$ cat src/rtl/eqt_pkg.sv
// Shared types and default widths for the equivalent-time sampler.
package eqt_pkg;

   localparam int EQT_T_CNT_W = 32;
   localparam int EQT_AVG_W   = 16;

   typedef enum logic [2:0] {
      ST_IDLE     = 3'd0,
      ST_ARM      = 3'd1,
      ST_WAIT_DLY = 3'd2,
      ST_SAMPLE   = 3'd3,
      ST_EMIT     = 3'd4,
      ST_DONE     = 3'd5
   } eqt_state_e;

endpackage

$ cat src/rtl/eqt_dly_cnt.sv
// Strobe-referenced counter: load a start value, count up, flag equality
// with a compare value. Used for the sample delay and for the watchdog.
module eqt_dly_cnt #(
   parameter int W = 32
) (
   input  logic         clk_i,
   input  logic         arst_ni,
   input  logic         load_i,
   input  logic [W-1:0] load_val_i,
   input  logic         inc_i,
   input  logic [W-1:0] cmp_i,
   output logic         eq_o
);

   logic [W-1:0] cnt_q, cnt_d;

   always_comb begin
      cnt_d = cnt_q;
      if (load_i) begin
         cnt_d = load_val_i;
      end else if (inc_i) begin
         cnt_d = cnt_q + W'(1);
      end
   end

   always_ff @(posedge clk_i or negedge arst_ni) begin
      if (!arst_ni) begin
         cnt_q <= '0;
      end else begin
         cnt_q <= cnt_d;
      end
   end

   assign eq_o = (cnt_q == cmp_i);

endmodule

$ cat src/rtl/eqt_sampler.sv
// Equivalent-time sampler: sweeps a sample delay across the strobe period and
// streams one hit count per delay point. Optional watchdog: EQT_TIMEOUT_EN.
module eqt_sampler
   import eqt_pkg::*;
#(
   parameter int T_CNT_WIDTH = EQT_T_CNT_W,
   parameter int AVG_WIDTH   = EQT_AVG_W
) (
   input  logic                   clk_i,
   input  logic                   arst_ni,
   input  logic                   start_i,
   input  logic                   abort_i,
   input  logic                   stb_i,
   input  logic                   period_vld_i,
   input  logic [T_CNT_WIDTH-1:0] stb_period_i,
   input  logic                   sig_i,
   input  logic [T_CNT_WIDTH-1:0] step_i,
   input  logic [AVG_WIDTH-1:0]   n_avg_i,
   output logic                   pt_vld_o,
   input  logic                   pt_rdy_i,
   output logic [T_CNT_WIDTH-1:0] pt_delay_o,
   output logic [AVG_WIDTH-1:0]   pt_hits_o,
   output logic                   busy_o,
   output logic                   done_o,
   output logic                   err_o,
   output eqt_state_e             dbg_state_o
);

   // Point handshake: a point transfers on a cycle where pt_vld_o and
   // pt_rdy_i are both high; pt_vld_o, pt_delay_o and pt_hits_o hold until then.

   eqt_state_e             state_q, state_d;
   logic [T_CNT_WIDTH-1:0] period_q, period_d;
   logic [T_CNT_WIDTH-1:0] step_q, step_d;
   logic [T_CNT_WIDTH-1:0] delay_q, delay_d;
   logic [AVG_WIDTH-1:0]   navg_q, navg_d;
   logic [AVG_WIDTH-1:0]   hits_q, hits_d;
   logic [AVG_WIDTH-1:0]   nsamp_q, nsamp_d;
   logic                   err_q, err_d;
   logic                   pt_vld_q, busy_q, done_q;

   logic [T_CNT_WIDTH:0]   delay_sum;
   logic [AVG_WIDTH-1:0]   hits_inc;
   logic                   dly_eq;
   logic                   take_sample;
   logic                   wd_to;

   eqt_dly_cnt #(.W(T_CNT_WIDTH)) u_dly_cnt (
      .clk_i      (clk_i),
      .arst_ni    (arst_ni),
      .load_i     (stb_i && (state_q == ST_ARM || state_q == ST_WAIT_DLY)),
      .load_val_i (T_CNT_WIDTH'(1)),
      .inc_i      (state_q == ST_WAIT_DLY),
      .cmp_i      (delay_q),
      .eq_o       (dly_eq)
   );

`ifdef EQT_TIMEOUT_EN
   logic wd_run, wd_eq;
   assign wd_run = (state_q == ST_ARM) || (state_q == ST_WAIT_DLY);

   // Held at zero outside ARM/WAIT_DLY and on every strobe.
   eqt_dly_cnt #(.W(T_CNT_WIDTH+1)) u_wd_cnt (
      .clk_i      (clk_i),
      .arst_ni    (arst_ni),
      .load_i     (stb_i || !wd_run),
      .load_val_i ('0),
      .inc_i      (wd_run),
      .cmp_i      ({period_q, 1'b0}),
      .eq_o       (wd_eq)
   );
   assign wd_to = wd_run && wd_eq && !stb_i;
`else
   assign wd_to = 1'b0;
`endif

   // Delay 0 samples on the strobe cycle; an early strobe in WAIT_DLY wins
   // over a coincident compare and restarts the count.
   assign take_sample = (state_q == ST_ARM && stb_i && delay_q == '0) ||
                        (state_q == ST_WAIT_DLY && !stb_i && dly_eq);

   assign delay_sum = {1'b0, delay_q} + {1'b0, step_q};
   assign hits_inc  = (&hits_q) ? hits_q : hits_q + {{(AVG_WIDTH-1){1'b0}}, sig_i};

   always_comb begin
      state_d  = state_q;
      period_d = period_q;
      step_d   = step_q;
      navg_d   = navg_q;
      delay_d  = delay_q;
      hits_d   = hits_q;
      nsamp_d  = nsamp_q;
      err_d    = err_q;
      if (abort_i) begin
         state_d = ST_IDLE;
      end else begin
         unique case (state_q)
            ST_IDLE: begin
               if (start_i) begin
                  if (!period_vld_i || stb_period_i < T_CNT_WIDTH'(2)) begin
                     err_d = 1'b1;
                  end else begin
                     err_d    = 1'b0;
                     period_d = stb_period_i;
                     step_d   = (step_i == '0) ? T_CNT_WIDTH'(1) : step_i;
                     navg_d   = (n_avg_i == '0) ? AVG_WIDTH'(1) : n_avg_i;
                     delay_d  = '0;
                     hits_d   = '0;
                     nsamp_d  = '0;
                     state_d  = ST_ARM;
                  end
               end
            end
            ST_ARM, ST_WAIT_DLY: begin
               if (wd_to) begin
                  err_d   = 1'b1;
                  state_d = ST_IDLE;
               end else if (take_sample) begin
                  hits_d  = hits_inc;
                  nsamp_d = nsamp_q + AVG_WIDTH'(1);
                  state_d = ST_SAMPLE;
               end else if (state_q == ST_ARM && stb_i) begin
                  state_d = ST_WAIT_DLY;
               end
            end
            ST_SAMPLE: begin
               state_d = (nsamp_q >= navg_q) ? ST_EMIT : ST_ARM;
            end
            ST_EMIT: begin
               if (pt_rdy_i) begin
                  delay_d = delay_sum[T_CNT_WIDTH-1:0];
                  hits_d  = '0;
                  nsamp_d = '0;
                  state_d = (delay_sum < {1'b0, period_q}) ? ST_ARM : ST_DONE;
               end
            end
            ST_DONE: begin
               state_d = ST_IDLE;
            end
            default: begin
               state_d = ST_IDLE;
            end
         endcase
      end
   end

   always_ff @(posedge clk_i or negedge arst_ni) begin
      if (!arst_ni) begin
         state_q  <= ST_IDLE;
         period_q <= '0;
         step_q   <= '0;
         navg_q   <= '0;
         delay_q  <= '0;
         hits_q   <= '0;
         nsamp_q  <= '0;
         err_q    <= 1'b0;
         pt_vld_q <= 1'b0;
         busy_q   <= 1'b0;
         done_q   <= 1'b0;
      end else begin
         state_q  <= state_d;
         period_q <= period_d;
         step_q   <= step_d;
         navg_q   <= navg_d;
         delay_q  <= delay_d;
         hits_q   <= hits_d;
         nsamp_q  <= nsamp_d;
         err_q    <= err_d;
         pt_vld_q <= (state_d == ST_EMIT);
         busy_q   <= (state_d != ST_IDLE);
         // DONE always hands over to IDLE, so done_o lands as busy_o drops.
         done_q   <= (state_q == ST_DONE) && !abort_i;
      end
   end

   assign pt_vld_o    = pt_vld_q;
   assign pt_delay_o  = delay_q;
   assign pt_hits_o   = hits_q;
   assign busy_o      = busy_q;
   assign done_o      = done_q;
   assign err_o       = err_q;
   assign dbg_state_o = state_q;

endmodule

$ cat config.mk
export PLATFORM = ihp-sg13g2
export DESIGN_NAME = eqt_sampler
export DESIGN_NICKNAME = d
export VERILOG_FILES = /design/src/rtl/eqt_pkg.sv /design/src/rtl/eqt_dly_cnt.sv /design/src/rtl/eqt_sampler.sv
export SDC_FILE = /design/constraint.sdc
export NUM_CORES = 1
export LEC_CHECK = 0
export ABC_AREA = 1
export BUFFER_PORTS_ARGS = -buffer_cell sg13g2_buf_2
export CELL_PAD_IN_SITES_DETAIL_PLACEMENT = 0
export CELL_PAD_IN_SITES_GLOBAL_PLACEMENT = 2
export CORE_MARGIN = 20
export CORE_UTILIZATION = 35
export CTS_CLUSTER_SIZE = 6
export DETAILED_ROUTE_END_ITERATION = 8
export PLACE_DENSITY_LB_ADDON = 0.05
export SLEW_MARGIN = 10
export SYNTH_ARGS = -nofsm -noshare
export SYNTH_HDL_FRONTEND = slang
export SYNTH_SLANG_ARGS = --single-unit
$ cat constraint.sdc
create_clock -name clk_i -period 3.9 [get_ports clk_i]
set_clock_uncertainty 0.15 [all_clocks]
set_input_delay 0.39 -clock clk_i [delete_from_list [all_inputs] [get_ports clk_i]]
set_output_delay 0.39 -clock clk_i [all_outputs]
set_load 0.005 [all_outputs]
==> impl_metrics.csv, run 1 <==
group,metric,value,unit
run_status,outcome,"complete, but fails checks",
run_status,violations,"max-fanout violations",
route,ant_nets,0,
logic_synthesis,synth_top_cell_by_area,"dfrbpq_1",
timing,period_needed,3270,ps
die,row_count,61,
logic_synthesis,ys.flop_type,"dfrbpq_1",
logic_synthesis,synthesis.nets,1457,
clock_tree,cts_buffers,49,
clock_tree,clk_latency,390,ps
logic_synthesis,ys_ff_latch,183,
route,via_per_inst,5.73,
clock_tree,post-cts-setup-buffers,0,
logic_synthesis,yosysWarnings,1,
logic_synthesis,synth-simple-area-share,0.305,
timing,fin_crit_sh,0.837,
route,routedLengthmetal2,26600,um
logic_synthesis,synth_cell_types,31,
setup_path,cpPeakStageDelay,280,ps
setup_path,crit_family,"simple AND/OR/NAND/NOR gates",
setup_path,ff2ff_path_depth,27,
setup_path,worstPathMaxFanout,8,
die,pin_count,143,
die,tap_cells,0,
grt,grt_first_pass_wirelength,72600,um
pwr,power_density,253,nW/um^2
hold_path,hold_class,"in -> reg",
route,drtIter0Drc,418,
clock_tree,cts_max_level,5,
setup_path,reg2reg_from,"dbg_state_o[1]",
setup_path,reg2reg_to,"pt_hits_o[13]",
logic_synthesis,synth_cells,1369,
logic_synthesis,ys_top_cells_by_area,"dfrbpq_1, nand2_1, nor2_1",
timing,drv_slew,0,
timing,holdWs,37.5,ps
route,metal4_length,391,um
timing,fin_tns_setup,0,ps
route,wirelength,49900,um
finish,num-nets-final,1717,
grt,first_global_vias,9871,
clock_tree,cts.sinks,183,
clock_tree,clkTransAtPathRegs,30,ps
setup_path,start_kind,"flop",
setup_path,required,3990,ps
place,place.gp.congestion,0.534,
logic_synthesis,synthXorXnorAreaFrac,0.0291,
grt,antenna_found_initial,0,
die,initial_utilization,0.358,
setup_path,crit_arrival,3360,ps
setup_path,worstSetupPathDepth,27,
place,io_buffers,142,
place,dp_hpwl,40500,um
finish,area_delta_synth_final,18.4,%
setup_path,path_class,"reg -> reg",
pwr,p_leak,2060,nW
clock_tree,cts_resized,0,
setup_path,slowest_stage,"dfrbpq_1",
flow_run,cap_violations,0,
clock_tree,cts_tree,"done",
grt,grt_use_total,0.0850,
timing,worstMarginPinSlew,522,ps
logic_synthesis,syn_area,19400,um^2
die,die_w,276,um
logic_synthesis,avgSynthCellArea,14.2,um^2
finish,fill_cells,3445,
logic_synthesis,synth_compound_area_frac,0.0738,
clock_tree,clockBufferDepth,3,
timing,final_hold_viol_count,0,
grt,overflow,0,
pwr,peakVddDrop,5.30,mV
route,first_pass_iters,4,
logic_synthesis,ys_seq_area_frac,0.461,
setup_path,path_buf_inv,8,
finish,num_antenna_cells,0,
logic_synthesis,synthMuxAreaShare,0.0560,
timing,setup_violations,0,
timing,rsz0062_at_grt,"false",
logic_synthesis,synth_comb_area_leader,"simple AND/OR/NAND/NOR gates",
route,drc_errors,0,
route,num_vias,9370,
clock_tree,root_buffer,"buf_8",
timing,slew_headroom,0.792,
timing,drv_fanout,1,
finish,drive_gt1_frac,0.174,
route,wl_metal3,22900,um
setup_path,critPathLaunch,"dbg_state_o[1]",
die,core,54200,um^2
grt,grt_max_degree,17,
die,dieArea,76000,um^2
setup_path,worst-r2r-setup-slack,630,ps
timing,clock.fmax,306,MHz
route,avgRoutedWirePerCell,30.5,um
die,die_h,276,um
setup_path,crit_path_frequent_cell,"inv_1",
logic_synthesis,synth_top_area_frac,0.461,
setup_path,endpoint,"pt_hits_o[13]",
setup_path,critical_path.endpoint_type,"flop",
-- cell families after synthesis --
| kind of cell | after synthesis |
|---|---|
| xor gates and xnor gates | 39 |
| and+or+nand+nor | 700 |
| AOI/OAI and AO/OA | 152 |
| buffers and inverters | 235 |
| muxes | 60 |
| DFF | 183 |
-- cells in the mapped netlist, types with 7 or more instances --
cell type / n
nor2b_1: 7
inv_2: 15
nand2_1: 241
a22oi_1: 14
nand3_1: 60
xor2_1: 11
nor4_1: 34
xnor2_1: 28
nor2_1: 155
nand2b_1: 33
o21ai_1: 77
mux2_1: 60
dfrbpq_1: 183
a21oi_1: 55
inv_1: 184
nand4_1: 23
nor2_2: 16
nor3_1: 59
nand2_2: 51
buf_1: 30
-- where the power goes --
group,switching (mW),internal (mW)
combinational,0.502,0.387
sequential,0.158,2.92
clock,0.640,1.23
-- cell type report --
type / count / area, um^2 / area share
Timing Repair Buffer: 244 / 2370 / 0.103
Clock buffer: 49 / 1500 / 0.0653
Inverter: 200 / 1120 / 0.0487
Clock inverter: 9 / 49.0 / 0.00213
Sequential cell: 183 / 8960 / 0.389
Multi-Input combinational cell: 951 / 9010 / 0.392
-- stage by stage --
stage / instance area (um^2) / instances / utilization / total power [mW] / setup WS (ps)
floorplan: 19400 / 1369 / - / 3.65 / 1150
global placement: 20900 / 1541 / 0.385 / 3.98 / 658
detailed placement: 20900 / 1541 / 0.385 / 3.98 / 657
CTS: 22400 / 1599 / 0.413 / 5.86 / 652
global route: 23000 / 1636 / 0.424 / 6.10 / 246
finish: 23000 / 1636 / 0.424 / 5.83 / 634
-- how the worst min path moves through the flow --
stage / startpoint / endpoint / slack (ps) / cells past startpoint
detailed placement: err_o / err_o / 130 / 2
finish: abort_i / dbg_state_o[1] / 40 / 2
floorplan: navg_q[0] / navg_q[0] / 120 / 2
CTS: abort_i / done_o / 10 / 2
global route: stb_period_i[23] / period_q[23] / 2 / 2
global placement: err_o / err_o / 140 / 2
-- state kept, by name (all words and copies together), names as in the netlist, 3 cells and up --
register,count
period_q,32
pt_delay_o,32
pt_hits_o,16
navg_q,16
nsamp_q,16
u_dly_cnt.cnt_q,32
dbg_state_o,3
step_q,32
-- metal layers --
layer,up-vias,global-route usage,part of all wire
Metal1,5112,-,-
Metal2,4194,0.201,0.53
Metal3,64,0.145,0.46
Metal4,0,0,0.0078
Metal5,-,0,0
-- cells in the final DEF (no fill, tap or decap) --
cell,Yosys,final
a21o_1,1,1
a21oi_1,55,55
a21oi_2,1,1
a221oi_1,4,4
a22oi_1,14,14
and2_1,3,3
buf_1,30,64
buf_16,0,16
buf_2,0,143
buf_8,5,33
dfrbpq_1,183,183
dlygate4sd3_1,0,37
inv_1,184,193
inv_2,15,15
inv_4,1,1
mux2_1,60,60
nand2_1,241,241
nand2_2,51,51
nand2b_1,33,33
nand2b_2,2,2
nand3_1,60,60
nand3b_1,3,3
nand4_1,23,23
nor2_1,155,155
nor2_2,16,16
nor2b_1,7,7
nor2b_2,2,2
nor3_1,59,59
nor3_2,5,5
nor4_1,34,34
o21ai_1,77,77
or2_1,6,6
xnor2_1,28,28
xor2_1,11,11
-- repair_timing --
| action | in CTS | in global routing |
|---|---|---|
| endpoints found under the hold margin | 0 | 37 |
| endpoints found under the setup margin | 0 | 0 |
| hold buffers | 0 | 37 |
No activity file was read; power rests on OpenSTA's default activity.
==> run 2: changes to the inputs <==
--- a/config.mk
+++ b/config.mk
@@ -10,7 +10,7 @@
 export CELL_PAD_IN_SITES_DETAIL_PLACEMENT = 0
 export CELL_PAD_IN_SITES_GLOBAL_PLACEMENT = 2
 export CORE_MARGIN = 20
-export CORE_UTILIZATION = 35
+export CORE_UTILIZATION = 34
 export CTS_CLUSTER_SIZE = 6
 export DETAILED_ROUTE_END_ITERATION = 8
 export PLACE_DENSITY_LB_ADDON = 0.05
==> constraint.sdc (replaced) <==
create_clock -name clk_i -period 2.9 [get_ports clk_i]
set_clock_uncertainty 0.15 [all_clocks]
set_input_delay 0.29 -clock clk_i [delete_from_list [all_inputs] [get_ports clk_i]]
set_output_delay 0.29 -clock clk_i [all_outputs]
set_load 0.005 [all_outputs]
==> impl_metrics.csv, run 2 (synthesized netlist as in run 1, its figures left out) <==
group,metric,value,unit
run_status,outcome,"complete, but fails checks",
run_status,violations,"max-fanout violations",
pwr,swShare,0.221,
die,row_count,62,
finish,drive_gt1_frac,0.197,
timing,fin_tns_setup,0,ps
timing,fin_crit_sh,0.991,
route,drtIter0Drc,421,
pwr,sequentialPowerShare,0.516,
pwr,p_comb_frac,0.173,
setup_path,cpPeakStageDelay,190,ps
clock_tree,cts_buffers,49,
timing,drv_slew,0,
timing,rsz0062_at_grt,"true",
route,wirelength,51800,um
grt,grt_use_total,0.0875,
timing,worstMarginPinSlew,632,ps
pwr,peakVddDrop,5.32,mV
timing,holdWs,41.1,ps
setup_path,crit_path_frequent_cell,"nand2_2",
route,drc_errors,0,
hold_path,hold_class,"in -> async",
clock_tree,clkTransAtPathRegs,30,ps
grt,grt_first_pass_wirelength,76700,um
route,via_per_inst,5.48,
die,die_h,279,um
timing,clock.fmax,348,MHz
die,core,55900,um^2
die,die_w,279,um
finish,num_antenna_cells,0,
route,ant_nets,0,
setup_path,path_class,"reg -> reg",
finish,fill_cells,3500,
grt,grtUsagemetal2,0.210,
grt,grtUsagemetal3,0.145,
setup_path,worst-r2r-setup-slack,30,ps
place,post-place-cells,1691,
place,dp_hpwl,42500,um
grt,grt_max_degree,17,
timing,layout_setup_ws,25.2,ps
pwr,power.total,7.99,mW
grt,antenna_found_initial,0,
flow_run,cap_violations,0,
setup_path,crit_arrival,2980,ps
setup_path,slowest_stage,"dfrbpq_1",
clock_tree,root_buffer,"buf_8",
setup_path,critical_path.endpoint_type,"flop",
die,pin_count,143,
pwr,clock_power_share,0.311,
finish,area_delta_synth_final,31.0,%
place,io_buffers,142,
finish,num-nets-final,1954,
grt,grt_util_metal4,0.00177,
timing,slew_headroom,0.748,
timing,setup_violations,0,
setup_path,start_kind,"flop",
pwr,p_switching,1.77,mW
clock_tree,clockBufferDepth,3,
clock_tree,clk_latency,380,ps
clock_tree,cts_tree,"done",
route,avgRoutedWirePerCell,27.7,um
timing,drv_fanout,1,
route,first_pass_iters,5,
route,num_vias,10300,
die,tap_cells,0,
place,place.gp.congestion,0.532,
timing,final_hold_viol_count,0,
setup_path,worstPathMaxFanout,3,
timing,period_needed,2870,ps
clock_tree,cts.sinks,183,
setup_path,required,3010,ps
pwr,power_density,314,nW/um^2
clock_tree,cts_max_level,5,
finish,mostFrequentLayoutCells,"buf_1, nand2_1, inv_1",
grt,top_usage_layer,"Metal2",
grt,overflow,0,
pwr,p_leak,2040,nW
place,dp_worst_setup_slack,-105,ps
finish,stdcell_count,1873,
pwr,p_int,6.22,mW
die,dieArea,77900,um^2
finish,mostFrequentLayoutCell,"buf_1",
die,initial_utilization,0.348,
grt,first_global_vias,10900,
## run 2: area by class of cell
type / count / area, um^2 / area share
clock buffer: 49 / 1500 / 0.0591
sequential: 183 / 8980 / 0.353
multi-input combinational: 951 / 9200 / 0.361
clock inverter: 9 / 49.0 / 0.00192
inverter: 200 / 1140 / 0.0448
timing repair buffer: 481 / 4580 / 0.180
## run 2: worst paths after layout
| kind | to | from | cells after the start |
|---|---|---|---|
| hold reg to reg | err_o | err_o | 2 |
| setup / recovery | pt_vld_o | step_q[0] | 43 |
| setup reg to reg | pt_vld_o | step_q[0] | 43 |
| max in group asynchronous | step_q[18] | arst_ni | 5 |
| hold / removal | pt_hits_o[1] | arst_ni | 1 |
| min in group clk_i | err_o | abort_i | 4 |
## run 2: what timing repair did
action,CTS,global route
setup buffers,23,21
hold endpoints to repair,84,0
resized for setup,9,58
pin swaps,9,21
hold buffers,84,0
setup endpoints to repair,3,22
## run 2: metrics by stage
step                      area [um^2]   util
after floorplan                 19400      -
after global placement          22000  0.394
after detailed placement        22000  0.394
after CTS                       25100  0.449
after global routing            25500  0.455
final                           25500  0.455
## run 2: critical path: cells and delay by family, from the launching register on
| family | cells | cell delay [ps] |
|---|---|---|
| buffers and inverters | 1 | 70 |
| AND/OR/NAND/NOR | 41 | 2240 |
| flip-flops | 1 | 190 |
| AO/OA/AOI/OAI | 1 | 140 |
## run 2: power groups by stage
stage / Clock [mW] / Combinational [mW] / Sequential (mW)
3_3_place_gp: 0 / 1.29 / 4.16
5_1_grt: 2.65 / 1.56 / 4.16
3_5_place_dp: 0 / 1.29 / 4.16
6_report: 2.49 / 1.39 / 4.12
2_1_floorplan: 0 / 0.833 / 4.08
4_1_cts: 2.53 / 1.37 / 4.13
## run 2: per-layer routing
layer | vias to the layer above | part of all wire | routed length, um
Metal3 | 109 | 0.45 | 23200
Metal5 | - | 0 | 0
Metal4 | 0 | 0.018 | 958
Metal1 | 5595 | - | -
Metal2 | 4552 | 0.53 | 27700
==> run 3: changes to the inputs <==
--- a/config.mk
+++ b/config.mk
@@ -13,7 +13,7 @@
 export CORE_UTILIZATION = 34
 export CTS_CLUSTER_SIZE = 6
 export DETAILED_ROUTE_END_ITERATION = 8
-export PLACE_DENSITY_LB_ADDON = 0.05
+export PLACE_DENSITY = 0.8
 export SLEW_MARGIN = 10
 export SYNTH_ARGS = -nofsm -noshare
 export SYNTH_HDL_FRONTEND = slang
==> impl_metrics.csv, run 3 (synthesized netlist as in run 1, its figures left out) <==
group,metric,value,unit
timing,drv_fanout,1,
route,drc_errors,0,
setup_path,worstPathMaxFanout,3,
clock_tree,clk_latency,380,ps
route,num_vias,10400,
finish,mostFrequentLayoutCell,"nand2_1",
timing,fin_crit_sh,1.04,
setup_path,start_kind,"flop",
timing,worstMarginPinSlew,405,ps
grt,overflow,0,
die,die_h,279,um
hold_path,hold_class,"in -> reg",
route,via_per_inst,5.65,
finish,mostFrequentLayoutCells,"nand2_1, buf_1, inv_1",
setup_path,reg2reg_from,"pt_delay_o[0]",
die,tap_cells,0,
hold_path,hold-path-endpoint,"dbg_state_o[2]",
route,drtIter0Drc,340,
grt,grt_max_degree,17,
setup_path,critical_path.endpoint_type,"flop",
finish,num_antenna_cells,0,
grt,grt_first_pass_wirelength,75000,um
grt,antenna_found_initial,0,
setup_path,path_class,"reg -> reg",
clock_tree,cts_tree,"done",
timing,clock.fmax,332,MHz
setup_path,reg2reg_to,"busy_o",
timing,period_needed,3010,ps
clock_tree,clkTransAtPathRegs,30,ps
grt,grtUsagemetal3,0.142,
clock_tree,cts.sinks,183,
pwr,peakVddDrop,13.1,mV
finish,drive_gt1_frac,0.188,
setup_path,required,3010,ps
place,dp_hpwl,40900,um
die,pin_count,143,
grt,first_global_vias,10500,
route,wirelength,50800,um
setup_path,ff2ff_path_depth,43,
pwr,power.total,7.96,mW
clock_tree,clockBufferDepth,3,
setup_path,crit_arrival,3120,ps
timing,setup_violations,3,
pwr,power_density,316,nW/um^2
setup_path,cpPeakStageDelay,180,ps
die,die_w,279,um
timing,slew_headroom,0.838,
grt,grt_use_total,0.0850,
place,io_buffers,142,
die,dieArea,77900,um^2
timing,drv_slew,0,
die,core,55900,um^2
hold_path,hold_depth,4,
route,first_pass_iters,5,
run_status,violations,"max-fanout violations, negative setup slack",
place,place.gp.congestion,0.540,
setup_path,crit_path_frequent_cell,"nand2_2",
finish,num-nets-final,1919,
clock_tree,root_buffer,"buf_8",
grt,top_usage_layer,"Metal2",
route,avgRoutedWirePerCell,27.6,um
die,initial_utilization,0.348,
timing,layout_setup_ws,-109,ps
run_status,outcome,"complete, but fails checks",
setup_path,slowest_stage,"dfrbpq_2",
finish,stdcell_count,1838,
die,row_count,62,
hold_path,min_from,"abort_i",
pwr,p_leak,2060,nW
finish,area_delta_synth_final,29.4,%
route,ant_nets,0,
setup_path,worst-r2r-setup-slack,-110,ps
place,post-place-cells,1651,
timing,rsz0062_at_grt,"true",
timing,final_hold_viol_count,0,
clock_tree,cts_max_level,5,
finish,postLayoutCoreUtil,0.450,
clock_tree,cts_buffers,49,
flow_run,cap_violations,0,
grt,grtUsagemetal2,0.204,
grt,grt_util_metal4,0,
-- run 3: cell types whose count changed in the layout (fill, tap and decap cells not counted), moves of 2 or more --
| cell | before | now |
|---|---|---|
| buf_4 | 2 | 0 |
| inv_2 | 26 | 23 |
| buf_2 | 164 | 151 |
| nor2_2 | 28 | 22 |
| nor3_1 | 54 | 56 |
| nor4_1 | 32 | 30 |
| buf_1 | 230 | 210 |
| inv_1 | 182 | 184 |
| nor2_1 | 143 | 149 |
| nor4_2 | 2 | 4 |
| nor3_2 | 10 | 8 |
-- run 3: layout make-up --
class,count,area (um^2)
fillers,3479,30800
multi-input cells,951,9180
flip-flops and latches,183,8980
repair buffers,446,4290
clock buffers,49,1500
inverters,200,1140
clock inverters,9,49.0
-- run 3: timing repair --
action | in CTS | in global routing
resized for setup | 3 | 52
endpoints found under the setup margin | 3 | 18
setup buffers | 21 | 30
endpoints found under the hold margin | 84 | 2
hold buffers | 82 | 2
pin swaps | 7 | 20
-- run 3: worst max-delay path by stage --
stage	start	end	slack, ps	cells after the start
6_report	pt_delay_o[0]	busy_o	-110	43
5_1_grt	step_q[0]	pt_vld_o	-370	43
4_1_cts	pt_delay_o[0]	pt_vld_o	-40	40
3_5_place_dp	step_q[1]	pt_vld_o	-70	40
3_3_place_gp	step_q[0]	busy_o	-4	40
2_1_floorplan	pt_delay_o[0]	pt_vld_o	150	41
-- run 3: power breakdown --
part | switching (mW) | internal (mW)
Combinational | 0.711 | 0.623
Clock | 0.843 | 1.65
Sequential | 0.201 | 3.93
-- run 3: layer usage --
metal	up-vias	wire length, um	part of all wire
Metal5	-	0	0
Metal4	0	1130	0.022
Metal3	183	23300	0.46
Metal2	4695	26400	0.52
Metal1	5511	-	-
-- run 3: through the flow --
stage | setup slack, ps | cell area [um^2] | setup TNS, ps | hold slack (ps)
after floorplan | 153 | 19400 | 0 | 119
after global placement | -4.04 | 21700 | -5.22 | 140
after detailed placement | -67.3 | 21700 | -159 | 139
after CTS | -38.0 | 24700 | -110 | 0.951
after global routing | -366 | 25100 | -2040 | 14.2
final | -109 | 25100 | -309 | 27.2
-- run 3: worst max-delay path: cells and delay by family, from the launching register on --
family	cells	cell delay (ps)
buf+inv	2	160
compound gates	2	230
simple gates	39	2180
flops	1	180
